## config.mk

```make
export PLATFORM = ihp-sg13g2
export DESIGN_NAME = multicycle_state_ctrl_flat
export DESIGN_NICKNAME = d
export VERILOG_FILES = /design/src/rtl/multicycle_state_ctrl_if.sv /design/src/rtl/multicycle_state_ctrl.sv /design/src/flat_wrapper.sv
export SDC_FILE = /design/constraint.sdc
export NUM_CORES = 1
export LEC_CHECK = 0
export BUFFER_PORTS_ARGS = -buffer_cell sg13g2_buf_2
export CORE_UTILIZATION = 55
export DETAILED_ROUTE_END_ITERATION = 8
export HOLD_SLACK_MARGIN = 0.08
export PLACE_DENSITY_LB_ADDON = 0.25
export SLEW_MARGIN = 10
export SYNTH_ARGS = -nofsm -noshare
export SYNTH_HDL_FRONTEND = slang
export SYNTH_SLANG_ARGS = --single-unit
export TNS_END_PERCENT = 1
```

## constraint.sdc

```tcl
create_clock -name CLK -period 2.1 [get_ports CLK]
set_input_delay 0.525 -clock CLK [delete_from_list [all_inputs] [get_ports CLK]]
set_output_delay 0.525 -clock CLK [all_outputs]
set_load 0.1 [all_outputs]
```

## src/rtl/multicycle_state_ctrl_if.sv

```systemverilog
// Control-side bundle between the multicycle next-state controller and its
// environment: IR opcode and memory/resume handshakes in, state and debug counters out.
interface multicycle_state_ctrl_if #(
    parameter int CNT_W = 32
);
    logic [5:0]       opcode;
    logic             InsReady;
    logic             MemReady;
    logic             Resume;
    logic [2:0]       state;
    logic             Halted;
    logic             IllegalOp;
    logic [CNT_W-1:0] CycleCount;
    logic [CNT_W-1:0] RetireCount;

    modport master (
        output opcode, InsReady, MemReady, Resume,
        input  state, Halted, IllegalOp, CycleCount, RetireCount
    );

    modport slave (
        input  opcode, InsReady, MemReady, Resume,
        output state, Halted, IllegalOp, CycleCount, RetireCount
    );
endinterface

```

## src/rtl/multicycle_state_ctrl.sv

```systemverilog
// Next-state controller for the multicycle CPU: sequences IF/ID/EXE/MEM/WB,
// stalls on memory ready, latches halt/illegal flags and keeps debug counters.
module multicycle_state_ctrl #(
    parameter int CNT_W = 32
) (
    input  logic                  CLK,
    input  logic                  Reset,
    multicycle_state_ctrl_if.slave bus
);
    typedef enum logic [2:0] {
        S_IF   = 3'b000,
        S_ID   = 3'b001,
        S_AEXE = 3'b110,
        S_BEXE = 3'b101,
        S_CEXE = 3'b010,
        S_MEM  = 3'b011,
        S_AWB  = 3'b111,
        S_CWB  = 3'b100
    } state_e;

    localparam logic [5:0] OP_ADD  = 6'b000000, OP_SUB  = 6'b000001, OP_ADDI = 6'b000010,
                           OP_OR   = 6'b010000, OP_AND  = 6'b010001, OP_ORI  = 6'b010010,
                           OP_SLL  = 6'b011000, OP_SLT  = 6'b100110, OP_SLTI = 6'b100111,
                           OP_SW   = 6'b110000, OP_LW   = 6'b110001, OP_BEQ  = 6'b110100,
                           OP_J    = 6'b111000, OP_JR   = 6'b111001, OP_JAL  = 6'b111010,
                           OP_HALT = 6'b111111;

    state_e           state_q, state_d;
    logic             halted_q, halted_d;
    logic             illegal_q, illegal_d;
    logic [CNT_W-1:0] cycle_q, cycle_d;
    logic [CNT_W-1:0] retire_q, retire_d;
    logic             retire;

    always_ff @(posedge CLK) begin
        if (Reset) begin
            state_q   <= S_IF;
            halted_q  <= 1'b0;
            illegal_q <= 1'b0;
            cycle_q   <= '0;
            retire_q  <= '0;
        end else begin
            state_q   <= state_d;
            halted_q  <= halted_d;
            illegal_q <= illegal_d;
            cycle_q   <= cycle_d;
            retire_q  <= retire_d;
        end
    end

    always_comb begin
        state_d   = state_q;
        halted_d  = halted_q;
        illegal_d = illegal_q;
        retire    = 1'b0;
        // Halted is only ever set on the way into IF, so clearing it here
        // never races with the set in ID.
        if (halted_q && bus.Resume) halted_d = 1'b0;
        case (state_q)
            S_IF:   if (!halted_q && bus.InsReady) state_d = S_ID;
            S_ID: begin
                case (bus.opcode)
                    OP_J, OP_JR, OP_JAL: begin
                        state_d = S_IF;
                        retire  = 1'b1;
                    end
                    OP_HALT: begin
                        state_d  = S_IF;
                        retire   = 1'b1;
                        halted_d = 1'b1;
                    end
                    OP_BEQ:       state_d = S_BEXE;
                    OP_SW, OP_LW: state_d = S_CEXE;
                    OP_ADD, OP_SUB, OP_ADDI, OP_OR, OP_AND, OP_ORI,
                    OP_SLL, OP_SLT, OP_SLTI: state_d = S_AEXE;
                    default: begin
                        state_d   = S_IF;
                        illegal_d = 1'b1;
                    end
                endcase
            end
            S_AEXE: state_d = S_AWB;
            S_CEXE: state_d = S_MEM;
            S_MEM: begin
                if (bus.MemReady) begin
                    if (bus.opcode == OP_LW) begin
                        state_d = S_CWB;
                    end else begin
                        state_d = S_IF;
                        retire  = 1'b1;
                    end
                end
            end
            S_AWB, S_BEXE, S_CWB: begin
                state_d = S_IF;
                retire  = 1'b1;
            end
            default: state_d = S_IF;
        endcase
        cycle_d  = halted_q ? cycle_q : cycle_q + CNT_W'(1);
        retire_d = retire ? retire_q + CNT_W'(1) : retire_q;
    end

    assign bus.state       = state_q;
    assign bus.Halted      = halted_q;
    assign bus.IllegalOp   = illegal_q;
    assign bus.CycleCount  = cycle_q;
    assign bus.RetireCount = retire_q;
endmodule

```

## src/flat_wrapper.sv

```systemverilog
// flat-port wrapper written by rule: the top's interface ports become plain ports
module multicycle_state_ctrl_flat 
#(
    parameter int CNT_W = 32
)
  (CLK, Reset, bus_opcode, bus_InsReady, bus_MemReady, bus_Resume, bus_state, bus_Halted, bus_IllegalOp, bus_CycleCount, bus_RetireCount);
  multicycle_state_ctrl_if #(.CNT_W(CNT_W)) bus_i ();
  input  logic CLK;
  input  logic Reset;
  input wire logic [$bits(bus_i.opcode)-1:0] bus_opcode;
  input wire logic [$bits(bus_i.InsReady)-1:0] bus_InsReady;
  input wire logic [$bits(bus_i.MemReady)-1:0] bus_MemReady;
  input wire logic [$bits(bus_i.Resume)-1:0] bus_Resume;
  output wire logic [$bits(bus_i.state)-1:0] bus_state;
  output wire logic [$bits(bus_i.Halted)-1:0] bus_Halted;
  output wire logic [$bits(bus_i.IllegalOp)-1:0] bus_IllegalOp;
  output wire logic [$bits(bus_i.CycleCount)-1:0] bus_CycleCount;
  output wire logic [$bits(bus_i.RetireCount)-1:0] bus_RetireCount;
  assign bus_i.opcode = bus_opcode;
  assign bus_i.InsReady = bus_InsReady;
  assign bus_i.MemReady = bus_MemReady;
  assign bus_i.Resume = bus_Resume;
  assign bus_state = bus_i.state;
  assign bus_Halted = bus_i.Halted;
  assign bus_IllegalOp = bus_i.IllegalOp;
  assign bus_CycleCount = bus_i.CycleCount;
  assign bus_RetireCount = bus_i.RetireCount;
  multicycle_state_ctrl #(.CNT_W(CNT_W)) u_core (.CLK(CLK), .Reset(Reset), .bus(bus_i));
endmodule
```

## ihp-sg13g2_excerpts/config.mk

```make
# Excerpt of ihp-sg13g2/config.mk
# A value set with ?= is a default, which the design's own settings replace.
export DONT_USE_CELLS += \
sg13g2_lgcp_1 \
sg13g2_sighold \
sg13g2_slgcp_1 \
sg13g2_dfrbp_2
export CORE_MARGIN ?= 17.5
export PLACE_DENSITY ?= 0.65
export MIN_ROUTING_LAYER    ?= Metal2
export MAX_ROUTING_LAYER    ?= Metal5
```

## ihp-sg13g2_excerpts/tech.lef

```lef
# Excerpt of ihp-sg13g2/lef/sg13g2_tech.lef
LAYER Metal2
  TYPE ROUTING ;
  DIRECTION VERTICAL ;
  PITCH 0.48 ;
  WIDTH 0.20 ;
END Metal2
LAYER Metal3
  TYPE ROUTING ;
  DIRECTION HORIZONTAL ;
  PITCH 0.42 ;
  WIDTH 0.20 ;
END Metal3
LAYER Metal4
  TYPE ROUTING ;
  DIRECTION VERTICAL ;
  PITCH 0.48 ;
  WIDTH 0.20 ;
END Metal4
LAYER Metal5
  TYPE ROUTING ;
  DIRECTION HORIZONTAL ;
  PITCH 0.42 ;
  WIDTH 0.20 ;
END Metal5
# Excerpt of ihp-sg13g2/lef/sg13g2_stdcell.lef
SITE CoreSite
  CLASS CORE ;
  SIZE 0.48 BY 3.78 ;
END CoreSite
```

## ihp-sg13g2_excerpts/setRC.tcl

```tcl
# Excerpt of ihp-sg13g2/setRC.tcl
# Resistance in kohm and capacitance in pF, per um of wire. Final timing uses extracted values instead.
set_layer_rc -layer Metal2 -resistance 2.53519E-03 -capacitance 1.69121E-04
set_layer_rc -layer Metal3 -resistance 1.54329E-03 -capacitance 1.82832E-04
set_layer_rc -layer Metal4 -resistance 6.31424E-04 -capacitance 1.66454E-04
set_layer_rc -layer Metal5 -resistance 6.84051E-04 -capacitance 8.57431E-05
set_wire_rc -signal -resistance 2.07259E-03 -capacitance 1.73072E-04
set_wire_rc -clock -resistance 2.48603E-03 -capacitance 1.44812E-04
```

## ihp-sg13g2_excerpts/cells.lib

```liberty
/* Excerpt of the cell library that the flow read, with its values unchanged. Cells: for some kinds
   of gate, the type with the most instances after synthesis of the first run. Some cells of the
   worst setup path after layout of the first run are included. Delay tables are given for some arcs
   of that path. Of an arc's conditions, only those that set its delay on the path are kept. The
   other tables are samples, cut to their first index points. Other cells, attributes and tables are
   omitted. */
/* ihp-sg13g2/lib/sg13g2_stdcell_typ_1p20V_25C.lib */
library (sg13g2_stdcell_typ_1p20V_25C) {
  delay_model : table_lookup;
  capacitive_load_unit (1,pf);
  leakage_power_unit : "1pW";
  time_unit : "1ns";
  voltage_unit : "1V";
  nom_temperature : 25;
  nom_voltage : 1.2;
  operating_conditions (sg13g2_stdcell_typ_1p20V_25C) {
    process : 1;
    temperature : 25;
    voltage : 1.2;
  }
  power_lut_template (POWER_7x7ds1) {
    variable_1 : input_transition_time;
    variable_2 : total_output_net_capacitance;
  }
  lu_table_template (TIMING_DELAY_7x7ds1) {
    variable_1 : input_net_transition;
    variable_2 : total_output_net_capacitance;
  }
  power_lut_template (passive_POWER_7x1ds1) {
    variable_1 : input_transition_time;
  }
  cell (sg13g2_buf_1) {
    area : 7.2576;
    pin (X) {
      direction : "output";
      function : "A";
      timing () {
        related_pin : "A";
        timing_sense : positive_unate;
        timing_type : combinational;
        cell_fall (TIMING_DELAY_7x7ds1) {
          index_1 ("0.0186, 0.0966, 0.174, 0.3294, 0.6408, 1.263, 2.5074");
          index_2 ("0.001, 0.0234, 0.039, 0.0648, 0.108, 0.18, 0.3");
          values ( \
            "0.0526983, 0.107891, 0.142774, 0.200168, 0.296146, 0.455843, 0.722237", \
            "0.0854813, 0.142136, 0.177085, 0.234525, 0.330515, 0.491617, 0.756459", \
            "0.105421, 0.163464, 0.198522, 0.256115, 0.352066, 0.511884, 0.778005", \
            "0.132725, 0.194589, 0.229552, 0.287209, 0.383192, 0.54323, 0.809102", \
            "0.16867, 0.237272, 0.27227, 0.32979, 0.425438, 0.585066, 0.851331", \
            "0.212305, 0.292907, 0.329177, 0.387075, 0.482603, 0.641712, 0.908017", \
            "0.262584, 0.362418, 0.402889, 0.463657, 0.559591, 0.719389, 0.985341" \
          );
        }
      }
    }
    pin (A) {
      direction : "input";
      capacitance : 0.00226339;
      rise_capacitance : 0.00229273;
      fall_capacitance : 0.00223405;
    }
  }
  cell (sg13g2_dfrbpq_1) {
    area : 48.9888;
    cell_leakage_power : 510.516;
    pin (Q) {
      direction : "output";
      function : "IQ";
    }
    pin (CLK) {
      direction : "input";
      capacitance : 0.00276968;
      rise_capacitance : 0.00296935;
      fall_capacitance : 0.00253673;
      internal_power () {
        rise_power (passive_POWER_7x1ds1) {
          index_1 ("0.0186, 0.0966");
          values ( \
            "0.0110468, 0.0106605" \
          );
        }
      }
    }
    pin (D) {
      direction : "input";
      capacitance : 0.00141962;
      rise_capacitance : 0.00140953;
      fall_capacitance : 0.00142972;
    }
    pin (RESET_B) {
      direction : "input";
      capacitance : 0.00508666;
      rise_capacitance : 0.00509659;
      fall_capacitance : 0.00507838;
    }
    ff (IQ,IQN) {
      clear : "RESET_B'";
      clocked_on : "CLK";
      next_state : "D";
    }
  }
  cell (sg13g2_mux2_1) {
    area : 18.144;
    cell_leakage_power : 246.339;
    pin (X) {
      direction : "output";
      function : "(!S*A0)+(S*A1)";
      timing () {
        related_pin : "S";
        timing_sense : negative_unate;
        timing_type : combinational;
        when : "(A0 * !A1)";
        cell_fall (TIMING_DELAY_7x7ds1) {
          index_1 ("0.0186, 0.0966, 0.174, 0.3294, 0.6408, 1.263, 2.5074");
          index_2 ("0.001, 0.0234, 0.039, 0.0648, 0.108, 0.18, 0.3");
          values ( \
            "0.138607, 0.204684, 0.240811, 0.299048, 0.395457, 0.555442, 0.821987", \
            "0.171992, 0.237997, 0.274246, 0.332492, 0.428918, 0.58914, 0.855724", \
            "0.193266, 0.259153, 0.295551, 0.353757, 0.450214, 0.610351, 0.876965", \
            "0.223782, 0.289763, 0.326061, 0.384371, 0.480781, 0.640974, 0.90745", \
            "0.268417, 0.334422, 0.370815, 0.429111, 0.525507, 0.685743, 0.952196", \
            "0.330238, 0.396961, 0.433315, 0.491585, 0.588106, 0.748273, 1.01484", \
            "0.412935, 0.481315, 0.517845, 0.576458, 0.672935, 0.833431, 1.0999" \
          );
        }
      }
      internal_power () {
        related_pin : "S";
        rise_power (POWER_7x7ds1) {
          index_1 ("0.0186, 0.0966");
          index_2 ("0.001, 0.0234");
          values ( \
            "0.00907677, 0.00945737", \
            "0.00898543, 0.00934673" \
          );
        }
      }
    }
    pin (A0) {
      direction : "input";
      capacitance : 0.00278055;
      rise_capacitance : 0.00282301;
      fall_capacitance : 0.00273808;
    }
    pin (A1) {
      direction : "input";
      capacitance : 0.00288461;
      rise_capacitance : 0.0029269;
      fall_capacitance : 0.00284232;
    }
    pin (S) {
      direction : "input";
      capacitance : 0.00505031;
      rise_capacitance : 0.00509659;
      fall_capacitance : 0.00500403;
    }
  }
  cell (sg13g2_nor2_1) {
    area : 7.2576;
    cell_leakage_power : 82.9235;
    pin (Y) {
      direction : "output";
      function : "!(A+B)";
    }
    pin (A) {
      direction : "input";
      capacitance : 0.00304068;
      rise_capacitance : 0.00301218;
      fall_capacitance : 0.00306918;
    }
    pin (B) {
      direction : "input";
      capacitance : 0.00291906;
      rise_capacitance : 0.00299277;
      fall_capacitance : 0.00284534;
    }
  }
  cell (sg13g2_nor3_1) {
    area : 9.072;
    pin (Y) {
      direction : "output";
      function : "!(A+B+C)";
      timing () {
        related_pin : "C";
        timing_sense : negative_unate;
        timing_type : combinational;
        cell_rise (TIMING_DELAY_7x7ds1) {
          index_1 ("0.0186, 0.0966, 0.174, 0.3294, 0.6408, 1.263, 2.5074");
          index_2 ("0.001, 0.0234, 0.039, 0.0648, 0.108, 0.18, 0.3");
          values ( \
            "0.05497, 0.255903, 0.392517, 0.618077, 0.995398, 1.62475, 2.67217", \
            "0.079928, 0.28532, 0.42247, 0.648649, 1.02742, 1.6559, 2.70405", \
            "0.0963977, 0.315647, 0.452484, 0.678887, 1.0568, 1.68655, 2.73439", \
            "0.11943, 0.375461, 0.516709, 0.74326, 1.12112, 1.75048, 2.79877", \
            "0.152682, 0.473243, 0.633798, 0.873176, 1.25466, 1.88333, 2.93113", \
            "0.200094, 0.611651, 0.809913, 1.09075, 1.50509, 2.14683, 3.19143", \
            "0.268871, 0.802406, 1.05985, 1.41127, 1.91209, 2.6306, 3.7215" \
          );
        }
      }
    }
    pin (A) {
      direction : "input";
      capacitance : 0.00301098;
      rise_capacitance : 0.00297013;
      fall_capacitance : 0.00305182;
    }
    pin (B) {
      direction : "input";
      capacitance : 0.00302226;
      rise_capacitance : 0.00301265;
      fall_capacitance : 0.00303188;
    }
    pin (C) {
      direction : "input";
      capacitance : 0.00289876;
      rise_capacitance : 0.00297618;
      fall_capacitance : 0.00282134;
    }
  }
}
```

== Cells and area after synthesis of the first run, for the excerpt's cell types ==
Cells by type
  dfrbpq_1: number 69, area of all instances 3380.2 um^2
  nor2_1: number 67, area of all instances 486.3 um^2
  mux2_1: number 30, area of all instances 544.3 um^2
  nor3_1: number 23, area of all instances 208.7 um^2
  buf_1: number 15, area of all instances 108.9 um^2
  types not in the excerpt (30): number 246, area of all instances 2734.3 um^2
  all cells: number 450, area of all instances 7462.6 um^2

== Worst setup path after layout of the first run, arc by arc ==
Loads are pin plus wire capacitance. Wire resistance can move a delay away from a plain table lookup.
Launch
  path kind: flip-flop to flip-flop
  clock arrival at the launching flip-flop: 0.3301 ns
Arcs
  dfrbpq_1: timing arc CLK->Q, transitions rise->fall, wire delay to the input 0.0000 ns, input transition 0.0324 ns, fanout 2, load capacitance 0.0079 pF, arc delay 0.1778 ns, arrival at the output 0.5079 ns
  buf_1: timing arc A->X, transitions fall->fall, wire delay to the input 0.0001 ns, input transition 0.0332 ns, fanout 8, load capacitance 0.0305 pF, arc delay 0.1300 ns, arrival at the output 0.6380 ns
  or2_1: timing arc B->X, transitions fall->fall, wire delay to the input 0.0004 ns, input transition 0.1002 ns, fanout 3, load capacitance 0.0142 pF, arc delay 0.1578 ns, arrival at the output 0.7962 ns
  nor3_1: timing arc C->Y, transitions fall->rise, wire delay to the input 0.0001 ns, input transition 0.0609 ns, fanout 2, load capacitance 0.0116 pF, arc delay 0.1652 ns, arrival at the output 0.9615 ns
  a221oi_1: timing arc A2->Y, transitions rise->fall, wire delay to the input 0.0001 ns, input transition 0.1796 ns, fanout 1, load capacitance 0.0076 pF, arc delay 0.1472 ns, arrival at the output 1.1088 ns
  buf_2: timing arc A->X, transitions fall->fall, wire delay to the input 0.0001 ns, input transition 0.1055 ns, fanout 8, load capacitance 0.0384 pF, arc delay 0.1509 ns, arrival at the output 1.2598 ns
  buf_1: timing arc A->X, transitions fall->fall, wire delay to the input 0.0006 ns, input transition 0.0722 ns, fanout 6, load capacitance 0.0450 pF, arc delay 0.1793 ns, arrival at the output 1.4398 ns
  nor4_2: timing arc B->Y, transitions fall->rise, wire delay to the input 0.0001 ns, input transition 0.1438 ns, fanout 1, load capacitance 0.0078 pF, arc delay 0.1833 ns, arrival at the output 1.6232 ns
  mux2_1: timing arc S->X, transitions rise->fall, wire delay to the input 0.0001 ns, input transition 0.1339 ns, fanout 1, load capacitance 0.0033 pF, arc delay 0.1891 ns, arrival at the output 1.8123 ns
At the end point
  arrival time: 1.8124 ns
  required time: 2.3147 ns
  path slack: 0.5023 ns

==> summary.txt, run 1 <==
Placement
  – IO Port Bufs: 79
  – Post-DP HPWL: about 10 mm
  – GPL Wtd Cong: between 0.4 and 0.5

Die
  – Die height: roughly 150 um
  – CORE AREA: about 13,000 um^2
  – Ports: 80
  – # rows: 30
  – TAP cells: 0
  – Width of the chip: between 150 and 200 um
  – Starting Density: between 50% and 60%
  – DIE AREA: around 23,000 um^2

Global route
  – Total GRT Usage: 8.21%
  – Overflow after GRT: 0
  – Largest net degree at the start of global routing: 17
  – First-pass GRT wire length: 22.1 mm
  – Antenna violations before repair: 0
  – Number of global-route vias before repair: approximately 3,500

Drt
  – TritonRoute pass-1 iters: 4
  – DRT iter0 DRCs: 200
  – Final ANT Viol Nets: 0
  – DR DRC count: 0
  – DR WL/cell: ~21 um
  – DRT Wirelength: 13.3 mm
  – Vias: approximately 3,400
  – Vias per cell: around 5.5

Setup path
  – R2R Path Start: u_core.bus.state[1]$_SDFFE_PP0P_
  – Startpoint types: flip-flop
  – CP required: approximately 2.3 ns
  – FF-to-FF path depth: 8
  – Critical path data arrival time: roughly 1.8 ns
  – Crit path capture type: flip-flop
  – Critical path class: reg -> reg
  – Setup crit end: u_core.bus.RetireCount[26]$_SDFFE_PP0P_
  – Worst setup startpoint: u_core.bus.state[1]$_SDFFE_PP0P_
  – RR Endpoint: u_core.bus.RetireCount[26]$_SDFFE_PP0P_
  – Crit path max fanout: 8
  – Setup slack, reg-to-reg: approximately 0.50 ns

STA
  – Final Max Tran Viols: 0
  – Max-slew headroom: ~88%
  – Final setup fails: 0
  – Final min period: 1.60 ns
  – Final hold vios: 0
  – Setup TNS Final: 0 ns
  – Worst Skew: 0.00359 ns
  – Worst slew pin tran: 0.312 ns
  – Final worst path period share: 76.1%
  – Max Freq: ~630 MHz
  – Number of max-fanout violations in the final report: 1
  – Unrepaired setup endpoints after global routing: no

Clock tree
  – Root buf cell: buf_4
  – Clock Sinks: between 60 and 70
  – H-tree levels: 4
  – CTS clk-pin slew, worst paths: ~0.030 ns
  – Post-CTS resize count: 0
  – CTS Buf Count: 17
  – Worst skew pair latency: ~0.33 ns
  – Hold-fix buffers, CTS: 0
  – CTS tree: done
  – Number of setup buffers added after CTS: 0
  – Max clock buf depth: 2

Finish
  – Finished Core Util: around two thirds
  – Register area: about 3400 um^2
  – Nets@finish: 628
  – Share of cells above drive strength 1: 17.7%
  – Antenna cell count: 0
  – Filler Cells Inserted: between 600 and 700
  – Multi-input gate area: ~3600 um^2
  – Area added between synthesis and finish: 20.2%

Pwr
  – PwrDens: between 300 and 400 nW/um^2
  – Max IR drop VDD: between 0.009 and 0.01 V
  – Leakage: approximately 300 nW

Synthesis
  – Area share of the largest cell type after synthesis: between 40% and 50%
  – Cell Area, Synth: about 7500 um^2
  – Largest area contributor in the netlist: dfrbpq_1
  – Number of synthesized register bits: 69
  – Cells after synthesis: 450
  – Synthesis Warnings: 1
  – Seq/Total Area, Yosys: roughly 45%
  – Top area cells in the synthesized netlist: dfrbpq_1 (45%), mux2_1 (7.3%), nor2_1 (6.5%)
  – Library cells used by synthesis: 35
  – Mean Syn Cell Area: approximately 17 um^2

Min path
  – Hold Path Cell Cnt: 2
  – Hold Path Class: reg -> reg

Job
  – Max Cap Viol: 0

Run status
  – Status: finished with violations
  – Failing checks: max-fanout violations
-- metal layers --
| metal | up-vias | global-route usage (%) | wire length (um) |
|---|---|---|---|
| Metal4 | 0 | 0 | 257 |
| Metal1 | 1871 | - | - |
| Metal5 | - | 0 | 0 |
| Metal3 | 56 | 11.3 | 5360 |
| Metal2 | 1507 | 23.0 | 7700 |
-- cell usage after synthesis --
cell type   n
mux2_1     30
and4_1      6
dfrbpq_1   69
nand2_1    20
or3_1       6
and3_1      9
nor4_1      6
nand2_2     1
inv_1      14
tiehi       1
or2_1       2
nand4_1    27
nor2b_2     1
xnor2_1     8
buf_2      10
nor3_2      1
buf_4       2
nor2_1     67
inv_2       1
nand2b_1    5
a21o_1      1
nor4_2      9
a221oi_1    3
buf_1      15
a22oi_1     1
nor3_1     23
nand3_1    18
and2_1      7
or2_2       1
a21oi_1    12
nand3b_1    3
xor2_1     21
o21ai_1     8
nor2b_1    34
buf_8       8
-- final cells by class --
cell class                 count  share of cell area [%]
inverter                      15                   0.930
timing repair buffer         115                    10.9
multi-input combinational    330                    39.8
sequential                    69                    37.7
clock buffer                  17                    4.37
clock inverter                11                   0.667
tie                           69                    5.58
-- cells by family (layout without fill, tap and decap cells) --
logic type / Yosys count / in the layout / synth area share, %
AO/OA/AOI/OAI: 25 / 25 / 3.33
XOR/XNOR: 29 / 29 / 5.64
buffers and inverters: 50 / 158 / 6.71
flip-flops: 69 / 69 / 45.3
multiplexers: 30 / 30 / 7.29
other: 1 / 69 / 0.0973
AND/OR/NAND/NOR: 246 / 246 / 31.6
-- worst max-delay path: stages (launching register included) --
cell	delay (ns)
dfrbpq_1	0.18
buf_1	0.13
or2_1	0.16
nor3_1	0.17
a221oi_1	0.15
buf_2	0.15
buf_1	0.18
nor4_2	0.18
mux2_1	0.19
-- power breakdown --
group / internal [mW] / switching, mW / total, mW
Clock: 0.589 / 0.379 / 0.969
Sequential: 1.79 / 0.00715 / 1.80
Combinational: 0.0392 / 0.113 / 0.152
Total: 2.42 / 0.500 / 2.92
-- stage by stage --
step	cells	cell area, um^2	worst slack (ns)	power [mW]	hold WS [ns]
6_report	626	8970	0.502	2.92	0.298
5_1_grt	626	8970	0.366	3.03	0.325
4_1_cts	626	8970	0.517	2.94	0.303
3_5_place_dp	598	8520	0.261	1.97	0.293
3_3_place_gp	598	8520	0.308	1.96	0.281
2_1_floorplan	518	7960	0.458	1.94	0.551
-- sequential cells by signal (all words and copies together), names as in the netlist --
name and cells:
u_core.bus.state 3, u_core.bus.CycleCount 32, u_core.bus.RetireCount 32, u_core.bus.IllegalOp 1, u_core.bus.Halted 1
-- worst min-delay path by stage --
stage	startpoint	endpoint	slack, ns
final	u_core.bus.IllegalOp$_SDFFE_PP0P_	u_core.bus.IllegalOp$_SDFFE_PP0P_	0.30
after global placement	u_core.bus.IllegalOp$_SDFFE_PP0P_	u_core.bus.IllegalOp$_SDFFE_PP0P_	0.28
after global routing	u_core.bus.IllegalOp$_SDFFE_PP0P_	u_core.bus.IllegalOp$_SDFFE_PP0P_	0.33
after CTS	u_core.bus.IllegalOp$_SDFFE_PP0P_	u_core.bus.IllegalOp$_SDFFE_PP0P_	0.30
after detailed placement	u_core.bus.IllegalOp$_SDFFE_PP0P_	u_core.bus.IllegalOp$_SDFFE_PP0P_	0.29
after floorplan	u_core.bus.IllegalOp$_SDFFE_PP0P_	u_core.bus.IllegalOp$_SDFFE_PP0P_	0.55
-- layout by cell type, fill, tap and decap left out, types with 5 or more instances in the layout --
| master | netlist | layout |
|---|---|---|
| nand2_1 | 20 | 20 |
| nand4_1 | 27 | 27 |
| and3_1 | 9 | 9 |
| or3_1 | 6 | 6 |
| a21oi_1 | 12 | 12 |
| buf_8 | 8 | 16 |
| mux2_1 | 30 | 30 |
| nand2b_1 | 5 | 5 |
| o21ai_1 | 8 | 8 |
| nor2b_1 | 34 | 34 |
| dfrbpq_1 | 69 | 69 |
| nor4_1 | 6 | 6 |
| buf_2 | 10 | 80 |
| xnor2_1 | 8 | 8 |
| buf_1 | 15 | 35 |
| nand3_1 | 18 | 18 |
| and4_1 | 6 | 6 |
| xor2_1 | 21 | 21 |
| nor4_2 | 9 | 9 |
| nor2_1 | 67 | 67 |
| tiehi | 1 | 69 |
| and2_1 | 7 | 7 |
| nor3_1 | 23 | 23 |
| inv_1 | 14 | 25 |
(Power assumes the default switching activity.)
==> run 2: changes to the inputs <==
--- a/config.mk
+++ b/config.mk
@@ -5,6 +5,7 @@
 export SDC_FILE = /design/constraint.sdc
 export NUM_CORES = 1
 export LEC_CHECK = 0
+export ABC_AREA = 1
 export BUFFER_PORTS_ARGS = -buffer_cell sg13g2_buf_2
 export CORE_UTILIZATION = 55
 export DETAILED_ROUTE_END_ITERATION = 8
==> constraint.sdc (replaced) <==
create_clock -name CLK -period 1.6 [get_ports CLK]
set_input_delay 0.4 -clock CLK [delete_from_list [all_inputs] [get_ports CLK]]
set_output_delay 0.4 -clock CLK [all_outputs]
set_load 0.1 [all_outputs]
==> summary.txt, run 2 <==
Placement
  – Placed Instance Area: 7700 um^2 (-9.6%)
  – GPL Wtd Cong: 0.492 (-0.71%)
  – Post-DP HPWL: 9.62 mm (-5.2%)
  – IO Port Bufs: 79 (unchanged)

STA
  – Final Max Tran Viols: 0 (unchanged)
  – Max-slew headroom: 90.5% (+3.0 points)
  – Final setup fails: 1 (+1)
  – Hold_ws: 0.220 ns (-0.0782 ns)
  – Number of max-fanout violations in the final report: 1 (unchanged)
  – Final setup margin: -0.00183 ns (-0.504 ns)
  – Worst slew pin tran: 0.238 ns (-0.0742 ns)
  – Worst Skew: 0.00523 ns (+0.00164 ns)
  – Max Freq: 624 MHz (-0.26%)
  – Final hold vios: 0 (unchanged)
  – Final worst path period share: 100% (+24 points)
  – Final min period: 1.60 ns (+0.00413 ns)
  – Unrepaired setup endpoints after global routing: yes

Synthesis
  – Library cells used by synthesis: 24 (-31%)
  – Post-synthesis xor/xnor area fraction: 0.238% (-5.4 points)
  – Mean Syn Cell Area: 15.2 um^2 (-8.6%)
  – Seq/Total Area, Yosys: 55.3% (+10 points)
  – Largest family of logic cells by synthesized area: simple AND/OR/NAND/NOR gates
  – Number of synthesized register bits: 69 (unchanged)
  – Count leader, synth: nor2_1
  – Cells after synthesis: 403 (-10%)
  – Synth cell count leaders: nor2_1 (72), dfrbpq_1 (69), inv_1 (57)
  – Simple-gate share of the synthesized area: 33.8% (+2.2 points)
  – Synthesis Warnings: 1 (unchanged)
  – Top area cells in the synthesized netlist: dfrbpq_1 (55%), nor2_1 (8.6%), nor3_1 (7.9%)
  – Cell Area, Synth: 6110 um^2 (-18%)
  – Primary FF master, synth: dfrbpq_1
  – Largest area contributor in the netlist: dfrbpq_1
  – Multiplexer share of the synthesized area: 0% (-7.3 points)
  – Complex-gate fraction of the synthesized area: 4.57% (+1.2 points)
  – Area share of the largest cell type after synthesis: 55.3% (+10 points)

Pwr
  – PwrDens: 465 nW/um^2 (+43%)
  – Leakage: 196 nW (-36%)
  – Max IR drop VDD: 0.00313 V (-68%)

Min path
  – Hold Path Class: in -> reg
  – Hold_sp: Reset
  – Hold Crit Endpoint: u_core.bus.RetireCount[7]$_SDFFE_PP0P_
  – Hold Path Cell Cnt: 2 (unchanged)

Clock tree
  – H-tree levels: 4 (unchanged)
  – CTS tree: done
  – CTS Buf Count: 17 (unchanged)
  – Hold-fix buffers, CTS: 0 (unchanged)
  – CTS clk-pin slew, worst paths: 0.03 ns (about the same)
  – Max clock buf depth: 2 (unchanged)
  – Number of setup buffers added after CTS: 0 (unchanged)
  – Worst skew pair latency: 0.33 ns (about the same)
  – Clock Sinks: 69 (unchanged)
  – Root buf cell: buf_4

Die
  – Starting Density: 57.2% (+0.53 points)
  – # rows: 27 (-10%)
  – DIE AREA: 19,700 um^2 (-14%)
  – Ports: 80 (unchanged)
  – Width of the chip: 140 um (-7.3%)
  – CORE AREA: 10,700 um^2 (-19%)
  – Die height: 140 um (-7.3%)
  – TAP cells: 0 (unchanged)

Drt
  – Vias: 3,213 (-6.4%)
  – Vias per cell: 5.10 (-7.0%)
  – DRT Wirelength: 12.1 mm (-9.1%)
  – Final ANT Viol Nets: 0 (unchanged)
  – TritonRoute pass-1 iters: 5 (+1)
  – DR WL/cell: 19.2 um (-9.7%)
  – DRT iter0 DRCs: 171 (-14%)
  – DR DRC count: 0 (unchanged)

Global route
  – Antenna violations before repair: 0 (unchanged)
  – Number of global-route vias before repair: 3,207 (-7.7%)
  – Total GRT Usage: 8.65% (+0.44 points)
  – Largest net degree at the start of global routing: 17 (unchanged)
  – First-pass GRT wire length: 19.3 mm (-12%)
  – Overflow after GRT: 0 (unchanged)

Setup path
  – Crit path max fanout: 5 (-3)
  – FF-to-FF path depth: 11 (+3)
  – R2R Path Start: u_core.bus.CycleCount[6]$_SDFFE_PP0N_
  – Crit path capture type: flip-flop
  – RR Endpoint: u_core.bus.CycleCount[29]$_SDFFE_PP0N_
  – CP required: 1.82 ns (-0.49 ns)
  – Setup slack, reg-to-reg: -0.002 ns (-0.50 ns)
  – Critical path class: reg -> reg
  – Critical path data arrival time: 1.82 ns (about the same)
  – Startpoint types: flip-flop

Finish
  – Fin area: 8220 um^2 (-8.3%)
  – Share of cells above drive strength 1: 21.9% (+4.2 points)
  – Nets@finish: 628 (unchanged)
  – Area added between synthesis and finish: 34.7%
  – Most frequent cells in the layout: buf_2 (83), nor2_1 (69), tiehi (69)
  – Commonest non-fill, non-tap cell in the layout: buf_2
  – Antenna cell count: 0 (unchanged)

Run status
  – Status: finished with violations
  – Failing checks: max-fanout violations, negative setup slack

Job
  – Max Cap Viol: 0 (unchanged)
## run 2: cell types whose count changed after synthesis, sizes merged, moves of 6 or more
cell / delta
xnor2: -7
nor4: -12
nor3: +35
or3: -6
mux2: -30
nand4: -13
nor2b: -20
nand2: +29
nand3: -7
buf: -28
inv: +42
xor2: -21
## run 2: repair_timing
| item | in CTS | in global routing |
|---|---|---|
| pin swaps | 0 | 2 |
| endpoints found under the setup margin | 1 | 18 |
| gates resized for setup | 1 | 12 |
| hold endpoints to repair | 0 | 0 |
## run 2: critical path, stage by stage (launching register included)
cell,delay [ns]
dfrbpq_2,0.20
nand2_1,0.09
nor2b_2,0.08
nand4_1,0.16
nor3_2,0.15
nand3_1,0.14
nor3_2,0.10
nand3_1,0.13
nor3_2,0.19
nand3_1,0.12
nand2_1,0.07
nor2_1,0.05
## run 2: cells by family (layout without fill, tap and decap cells)
logic type             count (synthesis)  after routing
XOR/XNOR                               1              1
flip-flops                            69             69
AND/OR/NAND/NOR                      239            239
other                                  1             69
buffers and inverters                 64            223
AO/OA/AOI/OAI                         29             29
## run 2: area by class of cell
class | count | area (um^2)
Timing Repair Buffer | 134 | 1120
Fill cell | 488 | 2450
Clock inverter | 11 | 59.9
Multi-Input combinational cell | 269 | 2400
Inverter | 57 | 312
Clock buffer | 21 | 421
Sequential cell | 69 | 3410
Tie cell | 69 | 501
## run 2: where the power goes
group	switching, mW	internal [mW]	total [mW]
Sequential	0.00922	2.35	2.36
Clock	0.498	0.801	1.30
Combinational	0.121	0.0395	0.160
## run 2: worst max-delay path by stage
stage	depth (start not counted)	to	slack (ns)	startpoint
finish	11	u_core.bus.CycleCount[29]$_SDFFE_PP0N_	-0.002	u_core.bus.CycleCount[6]$_SDFFE_PP0N_
global route	11	u_core.bus.CycleCount[29]$_SDFFE_PP0N_	-0.11	u_core.bus.CycleCount[0]$_SDFFE_PP0N_
CTS	11	u_core.bus.CycleCount[28]$_SDFFE_PP0N_	0.02	u_core.bus.CycleCount[6]$_SDFFE_PP0N_
detailed placement	14	u_core.bus.RetireCount[19]$_SDFFE_PP0P_	-0.28	bus_opcode[5]
global placement	14	u_core.bus.RetireCount[19]$_SDFFE_PP0P_	-0.14	bus_opcode[5]
floorplan	11	u_core.bus.CycleCount[28]$_SDFFE_PP0N_	-0.16	u_core.bus.CycleCount[1]$_SDFFE_PP0N_
## run 2: stage by stage
| step | instances | power, mW | setup TNS, ns | utilization [%] | setup WS, ns |
|---|---|---|---|---|---|
| after floorplan | 471 | 2.49 | -1.14 | - | -0.157 |
| after detailed placement | 598 | 2.54 | -3.89 | 72.1 | -0.281 |
| final | 630 | 3.82 | -0.00183 | 77.0 | -0.00183 |
| after global placement | 598 | 2.54 | -1.83 | 72.1 | -0.143 |
| after global routing | 630 | 3.94 | -0.443 | 77.0 | -0.110 |
| after CTS | 630 | 3.84 | 0 | 76.7 | 0.0166 |
## run 2: layer usage
metal / vias up / wire length [um] / part of all wire (%) / global-route usage, %
Metal1: 1743 / - / - / -
Metal2: 1400 / 6870 / 57 / 23.3
Metal3: 70 / 4910 / 41 / 12.6
Metal4: 0 / 327 / 2.7 / 0
Metal5: - / 0 / 0 / 0
==> run 3: changes to the inputs <==
--- a/config.mk
+++ b/config.mk
@@ -10,6 +10,7 @@
 export CORE_UTILIZATION = 55
 export DETAILED_ROUTE_END_ITERATION = 8
 export HOLD_SLACK_MARGIN = 0.08
+export MAX_ROUTING_LAYER = Metal4
 export PLACE_DENSITY_LB_ADDON = 0.25
 export SLEW_MARGIN = 10
 export SYNTH_ARGS = -nofsm -noshare
==> summary.txt, run 3 (same netlist as run 2, synthesis figures left out) <==
Run status
  – Status: finished with violations
  – Failing checks: max-fanout violations

Drt
  – DRT iter0 DRCs: 178 (+4.1%)
  – Final ANT Viol Nets: 0 (unchanged)
  – Vias: 3,201 (-0.37%)
  – TritonRoute pass-1 iters: 4 (-1)
  – DRT Wirelength: 12.1 mm (+0.15%)
  – Vias per cell: 5.08 (-0.37%)
  – DR WL/cell: 19.2 um (+0.15%)
  – DR DRC count: 0 (unchanged)

STA
  – Final setup fails: 0 (-1)
  – Max Freq: 627 MHz (+0.44%)
  – Final worst path period share: 99.7% (-0.44 points)
  – Worst slew pin tran: 0.231 ns (-0.00710 ns)
  – Final hold vios: 0 (unchanged)
  – Number of max-fanout violations in the final report: 1 (unchanged)
  – Hold_ws: 0.222 ns (+0.00215 ns)
  – Max-slew headroom: 90.8% (+0.28 points)
  – Final setup margin: 0.00517 ns (+0.00700 ns)
  – Setup TNS Final: 0 ns (+0.00183 ns)
  – Final Max Tran Viols: 0 (unchanged)
  – Unrepaired setup endpoints after global routing: yes
  – Final min period: 1.59 ns (-0.00700 ns)
  – Worst Skew: 0.00503 ns (-0.000203 ns)

Finish
  – Share of cells above drive strength 1: 21.9% (unchanged)
  – Nets@finish: 628 (unchanged)
  – Area added between synthesis and finish: 34.7% (unchanged)
  – Fin area: 8220 um^2 (unchanged)
  – Antenna cell count: 0 (unchanged)
  – Commonest non-fill, non-tap cell in the layout: buf_2
  – Most frequent cells in the layout: buf_2 (83), nor2_1 (69), tiehi (69)

Setup path
  – Critical path data arrival time: 1.81 ns (about the same)
  – Critical path class: reg -> reg
  – Setup slack, reg-to-reg: 0.005 ns (about the same)
  – Crit path max fanout: 5 (unchanged)
  – Startpoint types: flip-flop
  – R2R Path Start: u_core.bus.CycleCount[0]$_SDFFE_PP0N_
  – RR Endpoint: u_core.bus.CycleCount[29]$_SDFFE_PP0N_
  – FF-to-FF path depth: 11 (unchanged)
  – Crit path capture type: flip-flop
  – CP required: 1.82 ns (about the same)

Min path
  – Hold_sp: Reset
  – Hold Path Class: in -> reg
  – Hold Path Cell Cnt: 2 (unchanged)
  – Hold Crit Endpoint: u_core.bus.RetireCount[7]$_SDFFE_PP0P_

Placement
  – IO Port Bufs: 79 (unchanged)
  – GPL Wtd Cong: 0.609 (+24%)
  – Post-DP HPWL: 9.62 mm (unchanged)
  – Placed Instance Area: 7700 um^2 (unchanged)
  – Worst slack, placed: -0.281 ns (unchanged)

Global route
  – Total GRT Usage: 12.1% (+3.4 points)
  – Overflow after GRT: 0 (unchanged)
  – Antenna violations before repair: 0 (unchanged)
  – First-pass GRT wire length: 19.4 mm (+0.60%)
  – Number of global-route vias before repair: 3,223 (+0.50%)
  – Largest net degree at the start of global routing: 17 (unchanged)

Clock tree
  – CTS tree: done
  – Worst skew pair latency: 0.33 ns (about the same)
  – H-tree levels: 4 (unchanged)
  – Root buf cell: buf_4
  – CTS Buf Count: 17 (unchanged)
  – Clock Sinks: 69 (unchanged)
  – Hold-fix buffers, CTS: 0 (unchanged)
  – Max clock buf depth: 2 (unchanged)
  – Number of setup buffers added after CTS: 0 (unchanged)
  – CTS clk-pin slew, worst paths: 0.03 ns (about the same)

Die
  – CORE AREA: 10,700 um^2 (unchanged)
  – Die height: 140 um (unchanged)
  – # rows: 27 (unchanged)
  – DIE AREA: 19,700 um^2 (unchanged)
  – Ports: 80 (unchanged)
  – Width of the chip: 140 um (unchanged)
  – Starting Density: 57.2% (unchanged)
  – TAP cells: 0 (unchanged)

Pwr
  – Max IR drop VDD: 0.00312 V (-0.15%)
  – PwrDens: 464 nW/um^2 (-0.11%)
  – Leakage: 196 nW (unchanged)

Job
  – Max Cap Viol: 0 (unchanged)
## run 3: cell counts in the layout (fill, tap and decap cells not counted)
No cell type changed its count.
## run 3: power breakdown
part	switching, mW	internal [mW]
registers	0.00924	2.35
clock network	0.494	0.801
logic	0.121	0.0395
## run 3: final cells by class
class | instances | area, um^2
Clock buffer | 21 | 421
Timing Repair Buffer | 134 | 1120
Fill cell | 488 | 2450
Sequential cell | 69 | 3410
Multi-Input combinational cell | 269 | 2400
Inverter | 57 | 312
Clock inverter | 11 | 59.9
Tie cell | 69 | 501
## run 3: metrics by stage
step | util (%) | cells | power [mW]
5_1_grt | 77.0 | 630 | 3.94
4_1_cts | 76.7 | 630 | 3.84
6_report | 77.0 | 630 | 3.82
2_1_floorplan | - | 471 | 2.49
3_5_place_dp | 72.1 | 598 | 2.54
3_3_place_gp | 72.1 | 598 | 2.54
## run 3: worst max-delay path by stage
stage,from,to,slack [ns]
floorplan,u_core.bus.CycleCount[1]$_SDFFE_PP0N_,u_core.bus.CycleCount[28]$_SDFFE_PP0N_,-0.16
global placement,bus_opcode[5],u_core.bus.RetireCount[19]$_SDFFE_PP0P_,-0.14
detailed placement,bus_opcode[5],u_core.bus.RetireCount[19]$_SDFFE_PP0P_,-0.28
CTS,u_core.bus.CycleCount[6]$_SDFFE_PP0N_,u_core.bus.CycleCount[28]$_SDFFE_PP0N_,0.02
global route,u_core.bus.CycleCount[6]$_SDFFE_PP0N_,u_core.bus.CycleCount[29]$_SDFFE_PP0N_,-0.11
finish,u_core.bus.CycleCount[0]$_SDFFE_PP0N_,u_core.bus.CycleCount[29]$_SDFFE_PP0N_,0.005
## run 3: critical path, cell delays in order, from the launching register on
cell	delay (ns)
dfrbpq_2	0.21
nand2_2	0.06
nor3_2	0.10
nand4_1	0.15
nor3_2	0.15
nand3_1	0.14
nor3_2	0.10
nand3_1	0.13
nor3_2	0.19
nand3_1	0.12
nand2_1	0.07
nor2_1	0.05
## run 3: timing repair
| item | 4_1_cts | 5_1_grt |
|---|---|---|
| pin swaps | 0 | 2 |
| setup endpoints to repair | 1 | 18 |
| resized for setup | 1 | 12 |
| endpoints found under the hold margin | 0 | 0 |
## run 3: routing by layer
metal	vias to the layer above	GRT usage [%]	wire [um]
Metal1	1746	-	-
Metal5	-	-	0
Metal4	0	0	407
Metal2	1378	23.6	6820
Metal3	77	12.5	4890
